File: config.mk
export PLATFORM = ihp-sg13g2
export DESIGN_NAME = pipeline_if_stage
export DESIGN_NICKNAME = d
export VERILOG_FILES = /design/src/rtl/pipeline_if_stage_pkg.sv /design/src/rtl/pipeline_fetch_slot.sv /design/src/rtl/pipeline_if_stage.sv
export SDC_FILE = /design/constraint.sdc
export NUM_CORES = 1
export LEC_CHECK = 0
export ABC_AREA = 1
export BUFFER_PORTS_ARGS = -buffer_cell sg13g2_buf_2
export CORE_MARGIN = 20
export CORE_UTILIZATION = 35
export DETAILED_ROUTE_END_ITERATION = 7
export SYNTH_ARGS = -nofsm -noshare
export SYNTH_HDL_FRONTEND = slang
export SYNTH_SLANG_ARGS = --single-unit
File: constraint.sdc
create_clock -name clock -period 10.1 [get_ports clock]
set_clock_uncertainty 0.05 [all_clocks]
set_input_delay 1.515 -clock clock [delete_from_list [all_inputs] [get_ports clock]]
set_output_delay 1.515 -clock clock [all_outputs]
set_load 0.03 [all_outputs]
File: src/rtl/pipeline_if_stage_pkg.sv
`default_nettype none
// ============================================================================
// Package     : pipeline_if_stage_pkg
// Description : Shared definitions for the instruction-fetch stage: FSM state
//               encoding, default reset PC, NOP encoding and PC step.
// Revision    : 1.0 - initial release
// ============================================================================
package pipeline_if_stage_pkg;

    // RUN   : normal fetching, responses are loaded into the slot.
    // DRAIN : a redirect arrived while a fetch was outstanding; the old
    //         request is held until its response arrives and is dropped.
    typedef enum logic [0:0] {
        ST_RUN   = 1'b0,
        ST_DRAIN = 1'b1
    } if_state_e;

    localparam logic [31:0] RESET_PC_DEF = 32'h0040_0000;
    localparam logic [31:0] NOP_INST_DEF = 32'h0000_0000;  // sll $0,$0,0
    localparam logic [31:0] PC_STEP      = 32'd4;

    // Sequential successor of a PC; wraps modulo 2^32.
    function automatic logic [31:0] pc_next(input logic [31:0] pc);
        return pc + PC_STEP;
    endfunction

endpackage : pipeline_if_stage_pkg
`default_nettype wire

File: src/rtl/pipeline_fetch_slot.sv
`default_nettype none
// ============================================================================
// Module      : pipeline_fetch_slot
// Description : One-entry {instruction, npc, valid} buffer between the fetch
//               logic and the IF/ID register. Flush has priority over load,
//               load has priority over consume. When empty the outputs show
//               NOP_INST / 0.
// Ports       : clock, reset          - clock, async active-high reset
//               flush_i               - drop the entry (redirect)
//               load_i                - capture load_inst_i / load_npc_i
//               consume_i             - entry taken downstream
//               inst_valid_o          - entry is live
//               instruction_o, npc_o  - entry contents (masked when empty)
//               load_misalign_i / misalign_o - only with IF_ALIGN_CHECK_EN
// Config      : IF_ALIGN_CHECK_EN adds the misalign flag to the entry.
// Revision    : 1.0 - initial release
// ============================================================================
module pipeline_fetch_slot
    import pipeline_if_stage_pkg::*;
#(
    parameter logic [31:0] NOP_INST = NOP_INST_DEF
) (
    input  logic        clock,
    input  logic        reset,
    input  logic        flush_i,
    input  logic        load_i,
    input  logic        consume_i,
    input  logic [31:0] load_inst_i,
    input  logic [31:0] load_npc_i,
`ifdef IF_ALIGN_CHECK_EN
    input  logic        load_misalign_i,
    output logic        misalign_o,
`endif
    output logic        inst_valid_o,
    output logic [31:0] instruction_o,
    output logic [31:0] npc_o
);

    logic        valid_q, valid_d;
    logic [31:0] inst_q,  inst_d;
    logic [31:0] npc_q,   npc_d;
`ifdef IF_ALIGN_CHECK_EN
    logic        mis_q,   mis_d;
`endif

    always_comb begin
        valid_d = valid_q;
        inst_d  = inst_q;
        npc_d   = npc_q;
`ifdef IF_ALIGN_CHECK_EN
        mis_d   = mis_q;
`endif
        if (flush_i) begin
            valid_d = 1'b0;
        end else if (load_i) begin
            valid_d = 1'b1;
            inst_d  = load_inst_i;
            npc_d   = load_npc_i;
`ifdef IF_ALIGN_CHECK_EN
            mis_d   = load_misalign_i;
`endif
        end else if (consume_i) begin
            valid_d = 1'b0;
        end
    end

    always_ff @(posedge clock or posedge reset) begin
        if (reset) begin
            valid_q <= 1'b0;
            inst_q  <= NOP_INST;
            npc_q   <= 32'h0;
`ifdef IF_ALIGN_CHECK_EN
            mis_q   <= 1'b0;
`endif
        end else begin
            valid_q <= valid_d;
            inst_q  <= inst_d;
            npc_q   <= npc_d;
`ifdef IF_ALIGN_CHECK_EN
            mis_q   <= mis_d;
`endif
        end
    end

    // Stale contents stay in the registers after consume; mask them here.
    assign inst_valid_o  = valid_q;
    assign instruction_o = valid_q ? inst_q : NOP_INST;
    assign npc_o         = valid_q ? npc_q  : 32'h0;
`ifdef IF_ALIGN_CHECK_EN
    assign misalign_o    = valid_q & mis_q;
`endif

endmodule : pipeline_fetch_slot
`default_nettype wire

File: src/rtl/pipeline_if_stage.sv
`default_nettype none
// ============================================================================
// Module      : pipeline_if_stage
// Description : Instruction-fetch stage. Owns the PC, issues one-outstanding
//               fetches to instruction memory and buffers the fetched word in
//               a one-entry slot feeding the IF/ID register. A redirect
//               squashes the slot and any in-flight fetch (no delay slot).
// Ports       : clock, reset                 - clock, async active-high reset
//               pause                        - IF/ID stall
//               branch_signal, branch_target - redirect from ID
//               imem_req, imem_addr          - fetch request / address
//               imem_ready, imem_rdata       - same-cycle completion / data
//               npc_out, instruction_out     - slot contents to IF/ID
//               inst_valid                   - slot holds a live instruction
//               fetch_misalign               - only with IF_ALIGN_CHECK_EN
// Config      : IF_ALIGN_CHECK_EN - misaligned PC produces a flagged NOP and
//               freezes fetch until the next redirect.
// Revision    : 1.0 - initial release
// ============================================================================
module pipeline_if_stage
    import pipeline_if_stage_pkg::*;
#(
    parameter logic [31:0] RESET_PC = RESET_PC_DEF,
    parameter logic [31:0] NOP_INST = NOP_INST_DEF
) (
    input  logic        clock,
    input  logic        reset,
    input  logic        pause,
    input  logic        branch_signal,
    input  logic [31:0] branch_target,
    output logic        imem_req,
    output logic [31:0] imem_addr,
    input  logic        imem_ready,
    input  logic [31:0] imem_rdata,
    output logic [31:0] npc_out,
    output logic [31:0] instruction_out,
`ifdef IF_ALIGN_CHECK_EN
    output logic        fetch_misalign,
`endif
    output logic        inst_valid
);

    if_state_e   state_q, state_d;
    logic [31:0] pc_q,     pc_d;
    logic [31:0] target_q, target_d;

    logic        w_consume;
    logic        w_slot_free;
    logic        w_aligned;
    logic        w_slot_load;
    logic [31:0] w_load_inst;
    logic [31:0] w_load_npc;

    assign w_consume   = inst_valid & ~pause;
    // Slot can accept a word this cycle; this is also what keeps a held
    // request legal, since an empty slot cannot refill without completion.
    assign w_slot_free = ~inst_valid | w_consume;

`ifdef IF_ALIGN_CHECK_EN
    logic w_load_mis;
    logic halt_q, halt_d;   // set once the misaligned NOP has been issued
    assign w_aligned = (pc_q[1:0] == 2'b00);
    assign imem_addr = pc_q;
`else
    assign w_aligned = 1'b1;
    assign imem_addr = {pc_q[31:2], 2'b00};
`endif

    assign imem_req = ~reset & ((state_q == ST_DRAIN) | (w_slot_free & w_aligned));

    always_comb begin
        state_d     = state_q;
        pc_d        = pc_q;
        target_d    = target_q;
        w_slot_load = 1'b0;
        w_load_inst = imem_rdata;
        w_load_npc  = pc_next(pc_q);
`ifdef IF_ALIGN_CHECK_EN
        w_load_mis  = 1'b0;
        halt_d      = branch_signal ? 1'b0 : halt_q;
`endif
        case (state_q)
            ST_RUN: begin
                if (branch_signal) begin
                    if (imem_req && !imem_ready) begin
                        // Outstanding fetch must finish at its old address.
                        target_d = branch_target;
                        state_d  = ST_DRAIN;
                    end else begin
                        pc_d = branch_target;
                    end
                end else if (imem_req && imem_ready) begin
                    w_slot_load = 1'b1;
                    pc_d        = pc_next(pc_q);
                end
`ifdef IF_ALIGN_CHECK_EN
                else if (!w_aligned && !halt_q && w_slot_free) begin
                    w_slot_load = 1'b1;
                    w_load_inst = NOP_INST;
                    w_load_mis  = 1'b1;
                    halt_d      = 1'b1;
                end
`endif
            end
            ST_DRAIN: begin
                if (imem_ready) begin
                    // Response is dropped; a same-cycle branch is the newest target.
                    pc_d    = branch_signal ? branch_target : target_q;
                    state_d = ST_RUN;
                end else if (branch_signal) begin
                    target_d = branch_target;
                end
            end
            default: state_d = ST_RUN;
        endcase
    end

    always_ff @(posedge clock or posedge reset) begin
        if (reset) begin
            state_q  <= ST_RUN;
            pc_q     <= RESET_PC;
            target_q <= 32'h0;
`ifdef IF_ALIGN_CHECK_EN
            halt_q   <= 1'b0;
`endif
        end else begin
            state_q  <= state_d;
            pc_q     <= pc_d;
            target_q <= target_d;
`ifdef IF_ALIGN_CHECK_EN
            halt_q   <= halt_d;
`endif
        end
    end

    pipeline_fetch_slot #(
        .NOP_INST (NOP_INST)
    ) u_slot (
        .clock           (clock),
        .reset           (reset),
        .flush_i         (branch_signal),
        .load_i          (w_slot_load),
        .consume_i       (w_consume),
        .load_inst_i     (w_load_inst),
        .load_npc_i      (w_load_npc),
`ifdef IF_ALIGN_CHECK_EN
        .load_misalign_i (w_load_mis),
        .misalign_o      (fetch_misalign),
`endif
        .inst_valid_o    (inst_valid),
        .instruction_o   (instruction_out),
        .npc_o           (npc_out)
    );

endmodule : pipeline_if_stage
`default_nettype wire

Word level (Yosys, flattened, before mapping)
Cells that the tools add are included.
W data, S select, Z words.

word-level totals
  register bits = 130
  bits of input ports = 69
  output and inout bits = 98
  logic and storage cells = 51

operators by class
  $add $sub $neg = 1
  equality and inequality tests = 6
  multiplexer cells = 22
  bitwise operators = 9
  reduce and logical (&&, ||, !) cells = 7

operators by type and width
  cell                     count
  $mux W32                 10
  $pmux W32 S2             2
  $add A32 B3 Y32 const B  1
  $mux W1                  9
  $ne A2 B2 Y1 const B     4
  $ne A3 B3 Y1 const B     2
  $reduce_and A3 Y1        2
  $not A1 Y1               5
  $reduce_bool A3 Y1       1
  $and A1 B1 Y1            2
  $logic_and A1 B1 Y1      2
  $or A1 B1 Y1             2
  $pmux W1 S2              1
  $reduce_and A2 Y1        1
  $logic_not A1 Y1         1

Logic depth before layout (Yosys ltp)
Gate-level depths: netlist of the first run.

  word-level depth = 11
  gate-level depth with buffers = 16
  mapped depth without buffers = 15

Cells and area by module
Synthesis of the first run repeated with hierarchy kept, for this count alone.

second synthesis, totals
  cells, all modules = 800
  area total of the unflattened synthesis = 12171.9 um^2

modules (own cells, without submodules)
  module               instances  cells each  area each (um^2)
  pipeline_if_stage    1          381         6291.4
  pipeline_fetch_slot  1          419         5880.5

Least setup slack after synthesis of the first run
OpenSTA, ideal clock, no wires.

  path kind = in2out
  from = input reset
  to = output imem_req
  arrival time = 3.901 ns
  slack = 4.634 ns
  stages on the path = 3
  buffers on the path = 0
  cell sequence = inv_1 -> o21ai_1 -> inv_1

between the ends
  word-level cells in the longest chain between the ends = 2

ends and longest elaborated chain
  element             RTL line                 text
  start: declaration  pipeline_if_stage.sv:27  input logic reset,
  $not A1 Y1          pipeline_if_stage.sv:69  assign imem_req = ~reset & ((state_q == ST_DRAIN) | (w_slot_free & w_aligned));
  $and A1 B1 Y1       pipeline_if_stage.sv:69
  end: declaration    pipeline_if_stage.sv:31  output logic imem_req,

No other way between the ends.

Final worst setup path of the first run
Ends and elaborated chain as after synthesis.

==> impl_metrics.env, run 1 <==
export IMPL_grt_pass1_vias=5369
export IMPL_nFillCells=1924
export IMPL_p_per_area_nw_per_um2=123
export IMPL_dieArea_um2=49100
export IMPL_p_leak_nw=1200
export IMPL_violations="max-fanout violations"
export IMPL_h_tree_depth=5
export IMPL_slowest_stage="inv_1"
export IMPL_drv_slew=0
export IMPL_end_kind="primary output"
export IMPL_gp_congestion=0.496
export IMPL_worstPathCellList="buf_2 > inv_1 > o21ai_1 > inv_1 > buf_2"
export IMPL_cap_violations=0
export IMPL_status="finished, violations left"
export IMPL_diodes=0
export IMPL_avgSynthCellArea_um2=17.5
export IMPL_tightest_slew_ns=0.356
export IMPL_fin_nets=940
export IMPL_vias=5036
export IMPL_worst_setup_path_type="in -> out"
export IMPL_slowest_delay_ns=0.15
export IMPL_drive_above_1_share_pct=25.7
export IMPL_taps=0
export IMPL_grt_max_degree=17
export IMPL_hp_start="u_slot.npc_q[3]$_DFFE_PP0P_"
export IMPL_clock_sinks=130
export IMPL_die_x_um=222
export IMPL_insertion_delay_ns=0.37
export IMPL_dieHeight_um=222
export IMPL_core_um2=32100
export IMPL_drv_fanout=1
export IMPL_antenna_found_initial=0
export IMPL_finalSetupTns_ns=0
export IMPL_fin_crit_sh_pct=35.6
export IMPL_grtUsageTotal_pct=6.80
export IMPL_cts_buffer_depth=3
export IMPL_slew_headroom_pct=85.8
export IMPL_synth_seq_cells=130
export IMPL_routed_via_density=5.78
export IMPL_rows=47
export IMPL_arrival_ns=2.03
export IMPL_grt_pass1_wl_mm=37.5
export IMPL_cp_required_ns=8.54
export IMPL_r2r_start="pc_q[2]$_DFFE_PP0P_"
export IMPL_io_buffers=164
export IMPL_placed_area_um2=13000
export IMPL_pin_count=167
export IMPL_area_growth_pct=25.7
export IMPL_clock_root_buffer="buf_8"
export IMPL_setup_viol=0
export IMPL_path_max_fanout=7
export IMPL_ys_seq_area_share_pct=55.2
export IMPL_dp_hpwl_mm=19.7
export IMPL_cts_buffers_inserted=49
export IMPL_grt_setup_unrepaired="false"
export IMPL_cts_resized=0
export IMPL_dr_first_iter_drc_count=209
export IMPL_overflow=0
export IMPL_fin_crit_ns=3.60
export IMPL_postCtsSetupBuffers=0
export IMPL_yosys_warnings=1
export IMPL_remaining_drc_errors=0
export IMPL_post_drt_wl_per_cell_um=28.9
export IMPL_synthCells=660
export IMPL_finalHoldViolCount=0
export IMPL_cts_tree="done"
export IMPL_synth_area_um2=11500
export IMPL_dr_pass1_iters=4
export IMPL_ctsHoldBuffers=0
export IMPL_fin_area_um2=14500
export IMPL_max_freq_mhz=278
export IMPL_start_util_pct=35.9
export IMPL_yosysUniqueCellTypes=23
export IMPL_ir_worst_vdd_v=0.00200
export IMPL_crit_path_start="reset"
export IMPL_start_kind="primary input"
export IMPL_hold_path_class="reg -> reg"
export IMPL_ant_nets=0
export IMPL_finalWirelength_mm=25.2
export IMPL_clk_pin_slew_worst_paths_ns=0.02
## worst paths after layout
path	end	slack, ns	depth (start not counted)
max in group asynchronous	pc_q[10]$_DFFE_PP0P_	7.27	7
max	imem_req	6.50	5
max reg2reg	pc_q[28]$_DFFE_PP0P_	7.19	14
min reg2reg	u_slot.npc_q[3]$_DFFE_PP0P_	0.24	2
min	u_slot.npc_q[3]$_DFFE_PP0P_	0.24	2
min in group asynchronous	u_slot.inst_q[31]$_DFFE_PP0P_	1.46	2
## registers in the layout (all words and copies together), names as in the netlist
register / cells
target_q: 32
state_q: 1
pc_q: 32
u_slot.inst_q: 32
u_slot.inst_valid_o: 1
u_slot.npc_q: 32
## cell usage after synthesis (all sizes together)
cell type / count / share of area (%)
and2: 5 / 0.39
tielo: 1 / 0.063
mux2: 86 / 14
inv: 110 / 5.2
buf: 68 / 4.3
nand3: 13 / 1.0
dfrbpq: 130 / 55
a21oi: 10 / 0.79
nor2: 17 / 1.1
nor3: 7 / 0.86
a221oi: 27 / 3.4
xor2: 1 / 0.13
nand4: 3 / 0.28
a22oi: 26 / 2.4
nor2b: 7 / 0.55
o21ai: 27 / 2.1
nand2: 109 / 6.9
xnor2: 13 / 1.6
## worst max-delay path: cells and delay by family
kind	cells	cell delay [ns]
AO/OA/AOI/OAI	1	0.13
buffers and inverters	4	0.39
## cells in the final DEF (no fill, tap or decap), drive strengths merged
cell type  count
xnor2         13
o21ai         27
nor3           7
a221oi        27
mux2          86
tielo          2
a21oi         10
dfrbpq       130
inv          112
nand2        109
nor2b          7
a22oi         26
xor2           1
and2           5
nor2          17
nand3         13
buf          276
nand4          3
## metal layers
layer	vias to the layer above	GRT usage (%)	routed length (um)
Metal1	2665	-	-
Metal2	2304	17.3	13900
Metal3	67	10.7	10800
Metal4	0	0	478
Metal5	-	0	0
## area by class of cell
type | count | area [um^2] | share of cell area [%]
Clock inverter | 2 | 10.9 | 0.0750
Inverter | 110 | 602 | 4.15
Sequential cell | 130 | 6370 | 43.9
Clock buffer | 49 | 1500 | 10.4
Timing Repair Buffer | 227 | 1950 | 13.4
Tie cell | 2 | 14.5 | 0.100
Multi-Input combinational cell | 351 | 4060 | 28.0
## where the power goes
group	internal [mW]	total (mW)	switching, mW
clock	0.469	0.659	0.189
combinational	0.102	0.230	0.128
sequential	0.854	0.903	0.0487
## cells by family (layout without fill, tap and decap cells)
logic type      Yosys count  in the layout  synth area share (%)
other cells               1              2                0.0629
mux                      86             86                  13.5
buf+inv                 178            388                  9.56
flops                   130            130                  55.2
simple gates            161            161                  11.2
xor+xnor                 14             14                  1.76
compound gates           90             90                  8.75
## stage by stage
stage	setup slack, ns	instances	utilization, %	total power, mW	hold slack (ns)
2_1_floorplan	4.63	661	-	1.06	0.218
3_3_place_gp	6.47	820	40.4	1.13	0.229
3_5_place_dp	6.47	820	40.4	1.14	0.232
4_1_cts	6.47	871	45.1	1.80	0.239
5_1_grt	6.41	871	45.1	1.86	0.262
6_report	6.50	871	45.1	1.79	0.239
No activity file was read; power rests on OpenSTA's default activity.
==> run 2, diff against run 1 <==
- clock period: 10.1 -> 3.55 ns (I/O delays scaled with it)
==> impl_metrics.env, run 2 (synthesis gave the netlist of run 1 again) <==
export IMPL_r2r_setup_slack_ns=0.74
export IMPL_core_um2=32100
export IMPL_p_per_area_nw_per_um2=351
export IMPL_p_leak_nw=1200
export IMPL_antenna_found_initial=0
export IMPL_worstHoldPathCells=2
export IMPL_cts_tree="done"
export IMPL_insertion_delay_ns=0.37
export IMPL_total_power_mw=5.10
export IMPL_metal4RoutedLength_um=635
export IMPL_finalSetupTns_ns=0
export IMPL_dp_hpwl_mm=20.1
export IMPL_fin_util_pct=45.1
export IMPL_grtUsageTotal_pct=6.96
export IMPL_cts_buffers_inserted=49
export IMPL_slew_headroom_pct=84.3
export IMPL_ant_nets=0
export IMPL_worst_setup_path_type="reg -> reg"
export IMPL_finalHoldViolCount=0
export IMPL_rows=47
export IMPL_fin_crit_sh_pct=79.1
export IMPL_fin_crit_ns=2.81
export IMPL_nFillCells=1938
export IMPL_drv_slew=0
export IMPL_top_layer_used="Metal4"
export IMPL_io_buffers=164
export IMPL_placed_area_um2=13000
export IMPL_wl_metal3_mm=10.7
export IMPL_max_freq_mhz=356
export IMPL_pin_count=167
export IMPL_drive_above_1_share_pct=25.8
export IMPL_violations="max-fanout violations"
export IMPL_arrival_ns=3.00
export IMPL_grt_max_degree=17
export IMPL_routed_via_density=5.68
export IMPL_area_growth_pct=25.7
export IMPL_diodes=0
export IMPL_start_kind="flip-flop"
export IMPL_finalNonFillerCells=871
export IMPL_ctsHoldBuffers=0
export IMPL_worst_r2r_endpoint="pc_q[31]$_DFFE_PP0P_"
export IMPL_fin_area_um2=14500
export IMPL_post_drt_wl_per_cell_um=29.2
export IMPL_tightest_slew_ns=0.395
export IMPL_die_x_um=222
export IMPL_drv_fanout=1
export IMPL_start_util_pct=35.9
export IMPL_wl_metal2_mm=14.1
export IMPL_status="finished, violations left"
export IMPL_path_max_fanout=6
export IMPL_clock_root_buffer="buf_8"
export IMPL_taps=0
export IMPL_clk_pin_slew_worst_paths_ns=0.02
export IMPL_remaining_drc_errors=0
export IMPL_r2r_start="pc_q[2]$_DFFE_PP0P_"
export IMPL_dieArea_um2=49100
export IMPL_dr_first_iter_drc_count=246
export IMPL_grt_setup_unrepaired="false"
export IMPL_ir_worst_vdd_v=0.00387
export IMPL_gp_congestion=0.500
export IMPL_finalWirelength_mm=25.4
export IMPL_worst_hold_path_endpoint="u_slot.npc_q[2]$_DFFE_PP0P_"
export IMPL_cap_violations=0
export IMPL_rr_worst_depth=14
export IMPL_setup_viol=0
export IMPL_clock_sinks=130
export IMPL_fin_nets=940
export IMPL_grt_pass1_vias=5237
export IMPL_vias=4950
export IMPL_overflow=0
export IMPL_hold_path_class="reg -> reg"
export IMPL_layout_common_cells="buf_2, dfrbpq_1, inv_1, nand2_1, mux2_1"
export IMPL_h_tree_depth=5
export IMPL_place_inst=820
export IMPL_dr_pass1_iters=4
export IMPL_dieHeight_um=222
export IMPL_hp_start="u_slot.npc_q[2]$_DFFE_PP0P_"
export IMPL_layout_cells_most_common="buf_2"
export IMPL_cp_required_ns=3.74
export IMPL_cts_resized=0
export IMPL_end_kind="flip-flop"
export IMPL_postCtsSetupBuffers=0
export IMPL_cts_buffer_depth=3
export IMPL_grt_pass1_wl_mm=37.9
## run 2: cell count changes in the layout (fill, tap and decap cells not counted)
cell   delta
inv_1     -1
inv_2     +1
## run 2: worst max path at each step
stage | slack [ns] | endpoint | cells past startpoint | startpoint
2_1_floorplan | 0.73 | u_slot.npc_q[16]$_DFFE_PP0P_ | 8 | reset
3_3_place_gp | 0.87 | pc_q[31]$_DFFE_PP0P_ | 14 | pc_q[2]$_DFFE_PP0P_
3_5_place_dp | 0.75 | pc_q[28]$_DFFE_PP0P_ | 14 | pc_q[2]$_DFFE_PP0P_
4_1_cts | 0.72 | pc_q[31]$_DFFE_PP0P_ | 14 | pc_q[2]$_DFFE_PP0P_
5_1_grt | 0.47 | pc_q[31]$_DFFE_PP0P_ | 14 | pc_q[2]$_DFFE_PP0P_
6_report | 0.74 | pc_q[31]$_DFFE_PP0P_ | 14 | pc_q[2]$_DFFE_PP0P_
## run 2: critical path: stages, from the launching register on
cell and delay, ns:
dfrbpq_1 0.25, nand2_2 0.10, nor3_2 0.15, nand4_1 0.27
nor3_2 0.13, nand4_1 0.26, nor3_2 0.21, nand4_1 0.26
nor3_2 0.19, nand3_1 0.33, nor3_2 0.16, nand3_1 0.12
nand2_2 0.06, nand2_1 0.05, a21oi_1 0.08
## run 2: final cells by class
type / count / area, um^2 / area share [%]
clock buffer: 49 / 1500 / 10.4
clock inverter: 2 / 10.9 / 0.0750
inverter: 110 / 604 / 4.16
multi-input combinational: 351 / 4060 / 28.0
sequential: 130 / 6370 / 43.9
tie: 2 / 14.5 / 0.100
timing repair buffer: 227 / 1950 / 13.4
## run 2: layer usage
metal / vias up / track usage [%]
Metal5: - / 0
Metal4: 0 / 0
Metal3: 69 / 10.7
Metal2: 2210 / 17.9
Metal1: 2671 / -
## run 2: stage by stage
stage	worst slack (ns)	hold WS (ns)
2_1_floorplan	0.729	0.218
3_3_place_gp	0.868	0.228
3_5_place_dp	0.751	0.232
4_1_cts	0.723	0.244
5_1_grt	0.475	0.261
6_report	0.743	0.245
## run 2: where the power goes
group          internal [mW]  total (mW)  switching [mW]
Combinational          0.291       0.655           0.364
Clock                   1.33        1.88           0.543
Sequential              2.43        2.57           0.136
